--- config.mk ---
export PLATFORM = asap7
export DESIGN_NAME = tgl_decoder
export DESIGN_NICKNAME = d
export VERILOG_FILES = /design/src/rtl/tgl_decoder.sv
export SDC_FILE = /design/constraint.sdc
export NUM_CORES = 1
export LEC_CHECK = 0
export BUFFER_PORTS_ARGS = -buffer_cell BUFx2_ASAP7_75t_R
export CAP_MARGIN = 20
export CORE_MARGIN = 1
export CORE_UTILIZATION = 52
export CORNER = TC
export CTS_CLUSTER_SIZE = 25
export DETAILED_ROUTE_END_ITERATION = 16
export PLACE_DENSITY_LB_ADDON = 0.12
export SYNTH_ARGS = -nofsm -noshare
export SYNTH_HDL_FRONTEND = slang
export SYNTH_SLANG_ARGS = --single-unit
--- constraint.sdc ---
# times in ps, capacitances in fF
create_clock -name clk -period 370 [get_ports clk]
set_input_delay 74 -clock clk [delete_from_list [all_inputs] [get_ports clk]]
set_output_delay 74 -clock clk [all_outputs]
set_load 10 [all_outputs]
--- src/rtl/tgl_decoder.sv ---
// tgl_decoder: recovers events from a toggle line (one flip per event).
// Synchronises t_in, detects level changes, queues them in a saturating
// pending counter drained by ev_valid/ev_ack, with a sticky overflow flag.
// Ports: clk (state on falling edge), clr_n (async active-low reset),
//   t_in (async toggle), en, ev_ack, ovf_clr -> level, ev_pulse, ev_valid,
//   pending[CNT_W], ovf, total[TOT_W].
// Macro TGL_DEC_TOTAL_EN: builds the wrapping total counter; else total=0.
module tgl_decoder #(
   parameter int unsigned SYNC_STAGES = 2,
   parameter int unsigned CNT_W       = 4,
   parameter int unsigned TOT_W       = 8
) (
   input  logic             clk,
   input  logic             clr_n,
   input  logic             t_in,
   input  logic             en,
   input  logic             ev_ack,
   input  logic             ovf_clr,
   output logic             level,
   output logic             ev_pulse,
   output logic             ev_valid,
   output logic [CNT_W-1:0] pending,
   output logic             ovf,
   output logic [TOT_W-1:0] total
);

   localparam logic [0:0] S_INIT = 1'b0;
   localparam logic [0:0] S_RUN  = 1'b1;

   // last INIT edge index: INIT spans SYNC_STAGES+1 edges
   localparam logic [2:0] INIT_LAST = 3'(SYNC_STAGES);
   localparam logic [CNT_W-1:0] PEND_MAX = '1;

   logic [SYNC_STAGES-1:0] sync_q, sync_d;
   logic                   prev_q;
   logic [0:0]             state_q, state_d;
   logic [2:0]             icnt_q, icnt_d;
   logic                   pulse_q;
   logic [CNT_W-1:0]       pend_q, pend_d;
   logic                   ovf_q, ovf_d;
   logic                   accept;
   logic                   ack_eff;
   logic                   lost;

   assign sync_d   = {sync_q[SYNC_STAGES-2:0], t_in};
   assign level    = sync_q[SYNC_STAGES-1];
   assign ev_valid = |pend_q;
   assign ack_eff  = ev_ack & ev_valid;
   assign accept   = (state_q == S_RUN) & en & (level != prev_q);

   always_comb begin
      state_d = state_q;
      icnt_d  = icnt_q;
      if (state_q == S_INIT) begin
         icnt_d = icnt_q + 3'd1;
         if (icnt_q == INIT_LAST) begin
            state_d = S_RUN;
            icnt_d  = '0;
         end
      end
   end

   // accept together with an effective ack cancels out, even at max
   always_comb begin
      pend_d = pend_q;
      lost   = 1'b0;
      unique case ({accept, ack_eff})
         2'b10: begin
            if (pend_q == PEND_MAX) lost = 1'b1;
            else pend_d = pend_q + 1'b1;
         end
         2'b01:   pend_d = pend_q - 1'b1;
         default: pend_d = pend_q;
      endcase
   end

   // a loss on the same edge as ovf_clr keeps the flag set
   assign ovf_d = lost | (ovf_q & ~ovf_clr);

   always_ff @(negedge clk or negedge clr_n) begin
      if (!clr_n) begin
         sync_q  <= '0;
         prev_q  <= 1'b0;
         state_q <= S_INIT;
         icnt_q  <= '0;
         pulse_q <= 1'b0;
         pend_q  <= '0;
         ovf_q   <= 1'b0;
      end else begin
         sync_q  <= sync_d;
         prev_q  <= level;
         state_q <= state_d;
         icnt_q  <= icnt_d;
         pulse_q <= accept;
         pend_q  <= pend_d;
         ovf_q   <= ovf_d;
      end
   end

   assign ev_pulse = pulse_q;
   assign pending  = pend_q;
   assign ovf      = ovf_q;

`ifdef TGL_DEC_TOTAL_EN
   logic [TOT_W-1:0] tot_q;

   always_ff @(negedge clk or negedge clr_n) begin
      if (!clr_n) tot_q <= '0;
      else if (accept) tot_q <= tot_q + 1'b1;
   end

   assign total = tot_q;
`else
   assign total = '0;
`endif

endmodule

# Word level (Yosys, flattened, before mapping)
# Index checks and enable logic that the tools add are counted.
[word_totals]
elab_cells = 32
ff_bits = 13
in_bits = 6
output_inout_bits = 16
[op_classes]
bitwise_logic = 6
add_sub_neg = 3
n_reduce_logical = 3
mux = 7
eq_ne = 6
[op_table]
columns = ["operator", "count"]
rows = [
  ["case mux 4 bit (2 select lines)", 1],
  ["adder 4 x 1 -> 4 bit (second input constant)", 1],
  ["AND 1 bit", 4],
  ["== test 4 bit (second input constant)", 1],
  ["2-to-1 mux 1 bit", 4],
  ["2-to-1 mux 4 bit", 1],
  ["OR reduction 4 bit", 1],
  ["subtractor 4 x 1 -> 4 bit (second input constant)", 1],
  ["adder 3 x 1 -> 3 bit (second input constant)", 1],
  ["== test 3 x 2 -> 1 bit (second input constant)", 1],
  ["2-to-1 mux 3 bit", 1],
  ["== test 2 x 1 -> 1 bit (second input constant)", 1],
  ["== test 2 bit (second input constant)", 1],
  ["!= test 2 bit (second input constant)", 1],
  ["AND reduction 2 bit", 1],
  ["nonzero test 2 bit", 1],
  ["!= test 1 bit", 1],
  ["inverter 1 bit", 1],
  ["OR 1 bit", 1],
]

# Logic depth before layout (Yosys ltp)
# Gate-level depths: netlist of run 1.
[depth]
depth_word = 5
mapped_depth = 8
depth_no_buf = 8

==> results by stage, run 1 <==
Worst setup path:
- STA puts the critical path data required time at 296 ps.
- STA classifies the critical path endpoint as an output port.
- The launching element type of the critical path is a register.
- Walking the worst path, the cells encountered are AND4x2 > INVx4 > BUFx12f.
- At the worst endpoint, the arrival time is 377 ps.
- Along the worst path, the maximum fanout reaches 2.
- In this design, the stage delay of the slowest critical-path cell is 60 ps.
- On the critical path the largest part of the delay comes from flip-flops.
- The critical path in this run is classified as register to output port.
- The largest individual stage delay along the critical path comes from the cell DFFASRHQNx1.
- Together, buffers and inverters on the worst path number 2.

GRT:
- The first-pass GRT wire length is 368 um.
- The via count of the first global-routing pass came to 923.
- The largest net degree at the start of global routing is 14.
- Across every metal layer, demand over resource in global routing totals 6.786%.
- Summed over all layers, the global routing overflow is 0.

Clocking:
- Clock-pin slew was measured on the worst setup and hold paths at 13 ps.
- No sink is reached through more buffers than the 2 on the longest clock path.
- The total clock sinks is 13.
- The H-tree depth is 1.
- The CTS root buffer is BUFx2.
- TritonCTS created 3 clock buffers.
- TritonCTS built the clock tree.
- The clock insertion delay at the later pin of the skew report is 57 ps.

Routing:
- The average wire per standard cell is 1.189 um.
- The first detailed-routing pass ran for 2 iterations.
- The post-detailed-route count of antenna-violating nets is 0.
- The number of vias per cell is 5.023.
- The via count is 879.
- The detailed router finished its first iteration with 4 violations.
- The overall routed net length is 208 um.
- After detailed routing, the number of remaining DRC violations is 0.

Place:
- The post-placement setup slack is -117.1 ps.
- The half-perimeter wire length after detailed placement is 146.9 um.
- The quantity of I/O buffers inserted on ports is 13.
- The congestion estimate from routability-driven global placement came to 0.5159.

Timing:
- Setup repair after global routing could not meet its margin everywhere.
- Measured against its own limit, the worst slew margin works out to 82.20%.
- The final number of max-transition violations is 0.
- The slew of the pin with the lowest slew margin is 56.96 ps.
- The final setup slack of the worst path is -80.87 ps.
- Clock skew on the completed layout was measured at 5.279 ps.
- The worst hold slack across all endpoints is 45.31 ps.
- The final setup violation count is 9.
- The hold violation total from the final report came to 0.

Status:
- The run finished, with violations left.
- The checks that failed: setup timing.

Yosys:
- In this run, synthesis produced a sequential element count of 13.
- The per-instance average area after synthesis is 0.1393 um2.
- Sorting the synthesized cells by area gives the leading types as DFFASRHQNx1 45%, INVx1 6.0%, BUFx2 5.4%.
- DFFASRHQNx1 takes more of the synthesized area than any other cell.
- The share of synthesized area in the top cell type comes to 45.37%.
- Synthesis instantiated 26 different standard cells from the library.
- For this run, the number of Yosys warnings is 1.
- The cell count after synthesis is 78.
- Of the synthesized area, sequential elements account for 45.37%.
- The mapped cell area is 10.86 um2.

Power and ir drop:
- VDD sags by at most 0.007402 V.
- The static leakage is 14.32 nW.
- The power density over cell area is 13890 mW/mm2.
- The part of the power in registers is 19.5%.
- The cell-internal power is 131.4 uW.
- The overall power is 238.9 uW.
- The portion of total power attributed to combinational logic is 63.7%.
- Per report_power, the clock group accounts for 16.8% of the total.
- In this run switching power makes up 45.01% of total power.
- The switching component of the power is 107.5 uW.

Finish:
- Cells with a size suffix above 1 make up 44.06% of the layout.
- Registers take 4.928 um2.
- At the end of the flow, the number of nets in the layout was 151.
- The area taken by multi-input logic gates is 4.593 um2.
- The number of filler instances in the final layout is 85.
- The number of diodes added for antenna fixing is 0.
- The core occupancy in the finished layout is 87.80%.
- The area growth from synthesis to layout is 58.39%.

Worst hold path:
- The path type of the worst min-delay path is register to register.

Floorplan:
- In this run the vertical extent of the chip is 6.570 um.
- The core region is 19.60 um2.
- For this configuration, the core starts out at a cell density of 55.43%.
- The die is 6.570 um wide.
- The row count is 16.
- The area of the die is 43.16 um2.
- 22 I/O pins were placed.

Flow run:
- The count of max-cap constraint violations is 0.
## layout by cell type, fill, tap and decap left out, drive strengths merged
cell type   n
INV        29
NAND2       1
DFFASRHQN  13
BUF        41
XOR2        2
OR3         5
OAI21       3
OR2         1
AND2        3
AO21        3
OA21        3
AO211       1
NOR2        2
OR4         1
AND4        5
XNOR2       2
TIEHI      13
NAND3       1
OR5         1
FA          1
TIELO       8
OAI22       3
AOI21       1
## area by class of cell
cell class / count / area share [%]
flip-flops and latches: 13 / 28.64
multi-input cells: 39 / 26.69
repair buffers: 38 / 23.39
inverters: 15 / 5.678
well taps: 32 / 5.424
tie cells: 21 / 5.339
clock inverters: 14 / 3.559
clock buffers: 3 / 1.271
## state kept, by name, indices dropped and copies added, names as in the netlist
| signal | cells |
|---|---|
| prev_q | 1 |
| sync_q | 2 |
| state_q | 1 |
| ovf | 1 |
| ev_pulse | 1 |
| icnt_q | 3 |
| pending | 4 |
## layer usage
| layer | routed length, um | global-route usage, % | share of wire [%] |
|---|---|---|---|
| M3 | 108 | 13.62 | 52 |
| M5 | 9 | 3.651 | 4.3 |
| M7 | 0 | 0 | 0 |
| M4 | 26 | 4.455 | 13 |
| M2 | 64 | 11.74 | 31 |
| M6 | 0 | 0 | 0 |
## synthesized netlist by cell type (all sizes together)
library cell and number:
AO21 3, AND2 3, TIELO 1, BUF 8, OAI22 3, OAI21 3
OA21 3, OR3 5, NAND2 1, XOR2 2, NOR2 2, OR4 1
TIEHI 1, XNOR2 2, AND4 5, AOI21 1, FA 1, NAND3 1
INV 16, OR5 1, DFFASRHQN 13, AO211 1, OR2 1
## final timing paths
check	to	cells after the start	startpoint	slack, ps
worst min register to register	sync_q[1]$_DFF_NN0_	1	sync_q[0]$_DFF_NN0_	45
worst min-delay path	sync_q[1]$_DFF_NN0_	1	sync_q[0]$_DFF_NN0_	45
worst max-delay path	ev_valid	3	pending[2]$_DFFE_NN0P_	-81
min in group asynchronous	sync_q[1]$_DFF_NN0_	1	clr_n	205
max in group asynchronous	icnt_q[1]$_DFFE_NN0N_	1	clr_n	146
worst max register to register	pending[2]$_DFFE_NN0P_	9	sync_q[1]$_DFF_NN0_	58
## worst reg2reg max path: cells and delay by family, from the launching register on
kind	cells	stage delay [ps]
simple gates	3	94
flops	1	65
buf+inv	2	50
compound gates	2	48
fa+ha+maj	1	26
xor+xnor	1	22
## power groups by stage
| stage | Combinational, mW | Sequential (mW) | Clock (mW) |
|---|---|---|---|
| 3_5_place_dp | 0.112 | 0.0474 | 0.00860 |
| 5_1_grt | 0.158 | 0.0471 | 0.0448 |
| 6_report | 0.152 | 0.0466 | 0.0401 |
| 4_1_cts | 0.140 | 0.0468 | 0.0399 |
| 3_3_place_gp | 0.111 | 0.0473 | 0.00860 |
| 2_1_floorplan | 0.0758 | 0.0549 | 0.00860 |
## cell families (layout without fill, tap and decap cells)
| logic type | Yosys count | count (layout) | share of synthesized area (%) |
|---|---|---|---|
| compound gates | 14 | 14 | 15.70 |
| xor+xnor | 4 | 4 | 6.040 |
| fa+ha+maj | 1 | 1 | 1.879 |
| buf+inv | 24 | 70 | 12.21 |
| flops | 13 | 13 | 45.37 |
| other cells | 2 | 21 | 0.8054 |
| simple gates | 20 | 20 | 17.99 |
## stage by stage
stage | area (um2) | setup TNS [ps] | cells
after floorplan | 12.03 | -233.3 | 97
after global placement | 14.29 | -486.9 | 145
after detailed placement | 14.29 | -499.1 | 145
after CTS | 16.59 | -518.0 | 168
after global routing | 17.20 | -576.8 | 175
final | 17.20 | -512.5 | 175
## repair_timing
item,CTS,global route
endpoints found under the setup margin,11,10
gates resized for setup,30,0
setup buffers,7,7
pin swaps,5,4
hold buffers,0,0
Note: power is estimated with default switching activity, not from simulation.
==> run 2, diff against run 1 <==
Settings changed: CORE_UTILIZATION 52 to 55.
Clock period 370 ps to 570 ps, I/O delays scaled along.
==> run 2 against run 1 <==
  * The run still ends with setup timing unresolved
  * Via count up 0.46%
  * Final cell count is 1.7% lower
  * Clock skew is 0.32 ps higher
  * Combinational power decreased by 38%
  * Critical path depth unchanged
  * Utilization is 0.91 points lower
  * Sequential power shrank 35%
  * Sequential share of layout area up 1.4 points
  * Critical endpoint unchanged
  * Highest routed layer unchanged
==> results by stage, run 2 (synthesis results as in run 1) <==
Timing:
- The worst slew margin relative to its limit is 82.05% (-0.15 points).
- The final setup violation count was 5 (-4).
- The hold violation total from the final report is 0 (unchanged).
- The final-layout setup total negative slack was -35.41 ps (+477.1 ps).
- The worst hold slack across all endpoints is 46.48 ps (+1.167 ps).
- The slew of the pin with the lowest slew margin is 57.45 ps (+0.4893 ps).
- Setup repair after global routing could not meet its margin everywhere.
- The final setup slack of the worst path is -21.15 ps (+59.72 ps).
- The final number of max-transition violations came to 0 (unchanged).
- The clock tree skew after final layout is 5.595 ps (+0.3157 ps).

Finish:
- The library cells used most frequently in the layout, excluding fill and tap cells, are 23 x INVx1, 23 x BUFx3, 13 x DFFASRHQNx1, 13 x TIEHIx1, 9 x BUFx2.
- The net count of the finished layout was 148 (-2.0%).
- The cell area after layout is 16.42 um2 (-4.6%).
- The number of flip-flops under the largest register name is 4 (unchanged).
- The post-route non-filler standard cell count is 172 (-1.7%).
- The growth of design area from synthesis to finish is 51.14%.
- The proportion of layout cells with a drive suffix above 1 is 40.00% (-4.1 points).
- The number of diodes added for antenna fixing came to 0 (unchanged).
- The number of filler instances in the final layout was 90 (+5.9%).

GRT:
- The final global-route overflow total is 0 (unchanged).
- The largest net degree at the start of global routing is 14 (unchanged).
- The via count of the first global-routing pass is 922 (-0.11%).
- The combined global-route utilization of all metal layers came to 6.729% (-0.057 points).
- The first-pass GRT wire length is 364 um (-1.1%).

Worst setup path:
- The critical setup path kind is register to output port.
- The largest fanout of any net on the critical path came to 2 (unchanged).
- The arrival time of the worst setup path is 477 ps (+100 ps).
- The worst reg2reg path depth was 10 (+1).
- The launching element type of the critical path is a register.
- The critical path required time is 456 ps (+160 ps).
- The sort of element at the end of the critical path is an output port.

Floorplan:
- The initial cell density of the core is 57.48% (+2.1 points).
- The row count was 16 (unchanged).
- The standard cell core area is 18.90 um2 (-3.6%).
- The total I/O pin count is 22 (unchanged).
- The area of the die is 41.53 um2 (-3.8%).
- The width of the chip is 6.444 um (-1.9%).
- The die height was 6.444 um (-1.9%).

Status:
- The flow ran to the end, but the final reports show violations.
- The final reports fail on setup timing.

Worst hold path:
- The path type of the worst min-delay path is register to register.
- The hold-critical path depth came to 1 (unchanged).

Clocking:
- TritonCTS built the clock tree.
- The number of hold buffers added after cts is 0 (unchanged).
- The clock insertion delay at the later pin of the skew report came to 56 ps (about the same).
- The total clock buffers created by CTS is 3 (unchanged).
- The total clock sinks was 13 (unchanged).
- The H-tree depth came to 1 (unchanged).
- The CTS clock-pin slew for the worst setup and hold paths was 13 ps (about the same).
- The CTS root buffer is BUFx2.
- The worst-case clock buffer depth is 2 (unchanged).

Routing:
- The average wire per standard cell is 1.267 um (+6.6%).
- The number of search-and-repair iterations in the first detailed-routing pass is 2 (unchanged).
- The via count is 883 (+0.46%).
- The post-detailed-route count of antenna-violating nets was 0 (unchanged).
- The overall routed net length is 218 um (+4.8%).
- The post-route DRC violation count is 0 (unchanged).
- The first-iteration detailed-routing DRC count is 5 (+1).
- The number of vias per cell was 5.134 (+2.2%).

Flow run:
- The count of max-cap constraint violations was 0 (unchanged).

Place:
- The placed instance area came to 14.03 um2 (-1.8%).
- The quantity of I/O buffers inserted on ports came to 13 (unchanged).
- The post-placement cell count is 144 (-0.69%).
- The half-perimeter wire length after detailed placement is 147.1 um (+0.14%).
- The final weighted congestion in routability-driven placement is 0.4995 (-3.2%).

Power and ir drop:
- The static leakage was 12.42 nW (-13%).
- The overall power is 151.5 uW (-37%).
- The maximum vdd drop is 0.003670 V (-50%).
- The power density over cell area is 9229 mW/mm2 (-34%).
run 2: critical path: stages (launching register included):
cell,delay [ps]
DFFASRHQNx1,60
AND4x1,36
INVx1,14
BUFx6f,24
run 2: repair_timing:
| action | CTS | global route |
|---|---|---|
| endpoints found under the setup margin | 7 | 6 |
| endpoints found under the hold margin | 0 | 0 |
| pin swaps | 1 | 1 |
| resized for setup | 22 | 4 |
| setup buffers | 8 | 4 |
| gates cloned | 0 | 0 |
run 2: worst paths after layout:
| path | start | to | slack, ps |
|---|---|---|---|
| max | pending[0]$_DFFE_NN0P_ | ev_valid | -21 |
| min | sync_q[0]$_DFF_NN0_ | sync_q[1]$_DFF_NN0_ | 46 |
| max reg2reg | pending[1]$_DFFE_NN0P_ | pending[2]$_DFFE_NN0P_ | 266 |
| min reg2reg | sync_q[0]$_DFF_NN0_ | sync_q[1]$_DFF_NN0_ | 46 |
| max in group asynchronous | clr_n | sync_q[0]$_DFF_NN0_ | 205 |
| min in group asynchronous | clr_n | pending[0]$_DFFE_NN0P_ | 346 |
run 2: power by group:
group / switching, mW / internal (mW)
Sequential: 0.00273 / 0.0277
Clock: 0.0165 / 0.00959
Combinational: 0.0507 / 0.0443
Total: 0.0699 / 0.0816
run 2: layout make-up:
type	instances	area, um2	share of cell area (%)
clock buffer	3	0.2187	1.332
clock inverter	14	0.6124	3.730
inverter	15	0.9040	5.506
multi-input combinational	39	4.578	27.89
sequential	13	4.928	30.02
tap	32	0.9331	5.684
tie	21	0.9185	5.595
timing repair buffer	35	3.324	20.25
run 2: metrics by stage:
stage,util [%],setup slack (ps)
after floorplan,-,-41.05
after global placement,74.23,-46.11
after detailed placement,74.23,-48.54
after CTS,84.57,-19.14
after global routing,86.88,-29.72
final,86.88,-21.15
run 2: routing by layer:
layer  routed length, um  track usage (%)  up-vias
M7                     0                0        -
M5                     8            2.692        0
M6                     0                0        0
M1                     -                -      345
M3                   116            14.17       65
M4                    25            3.636       11
M2                    68            12.47      462
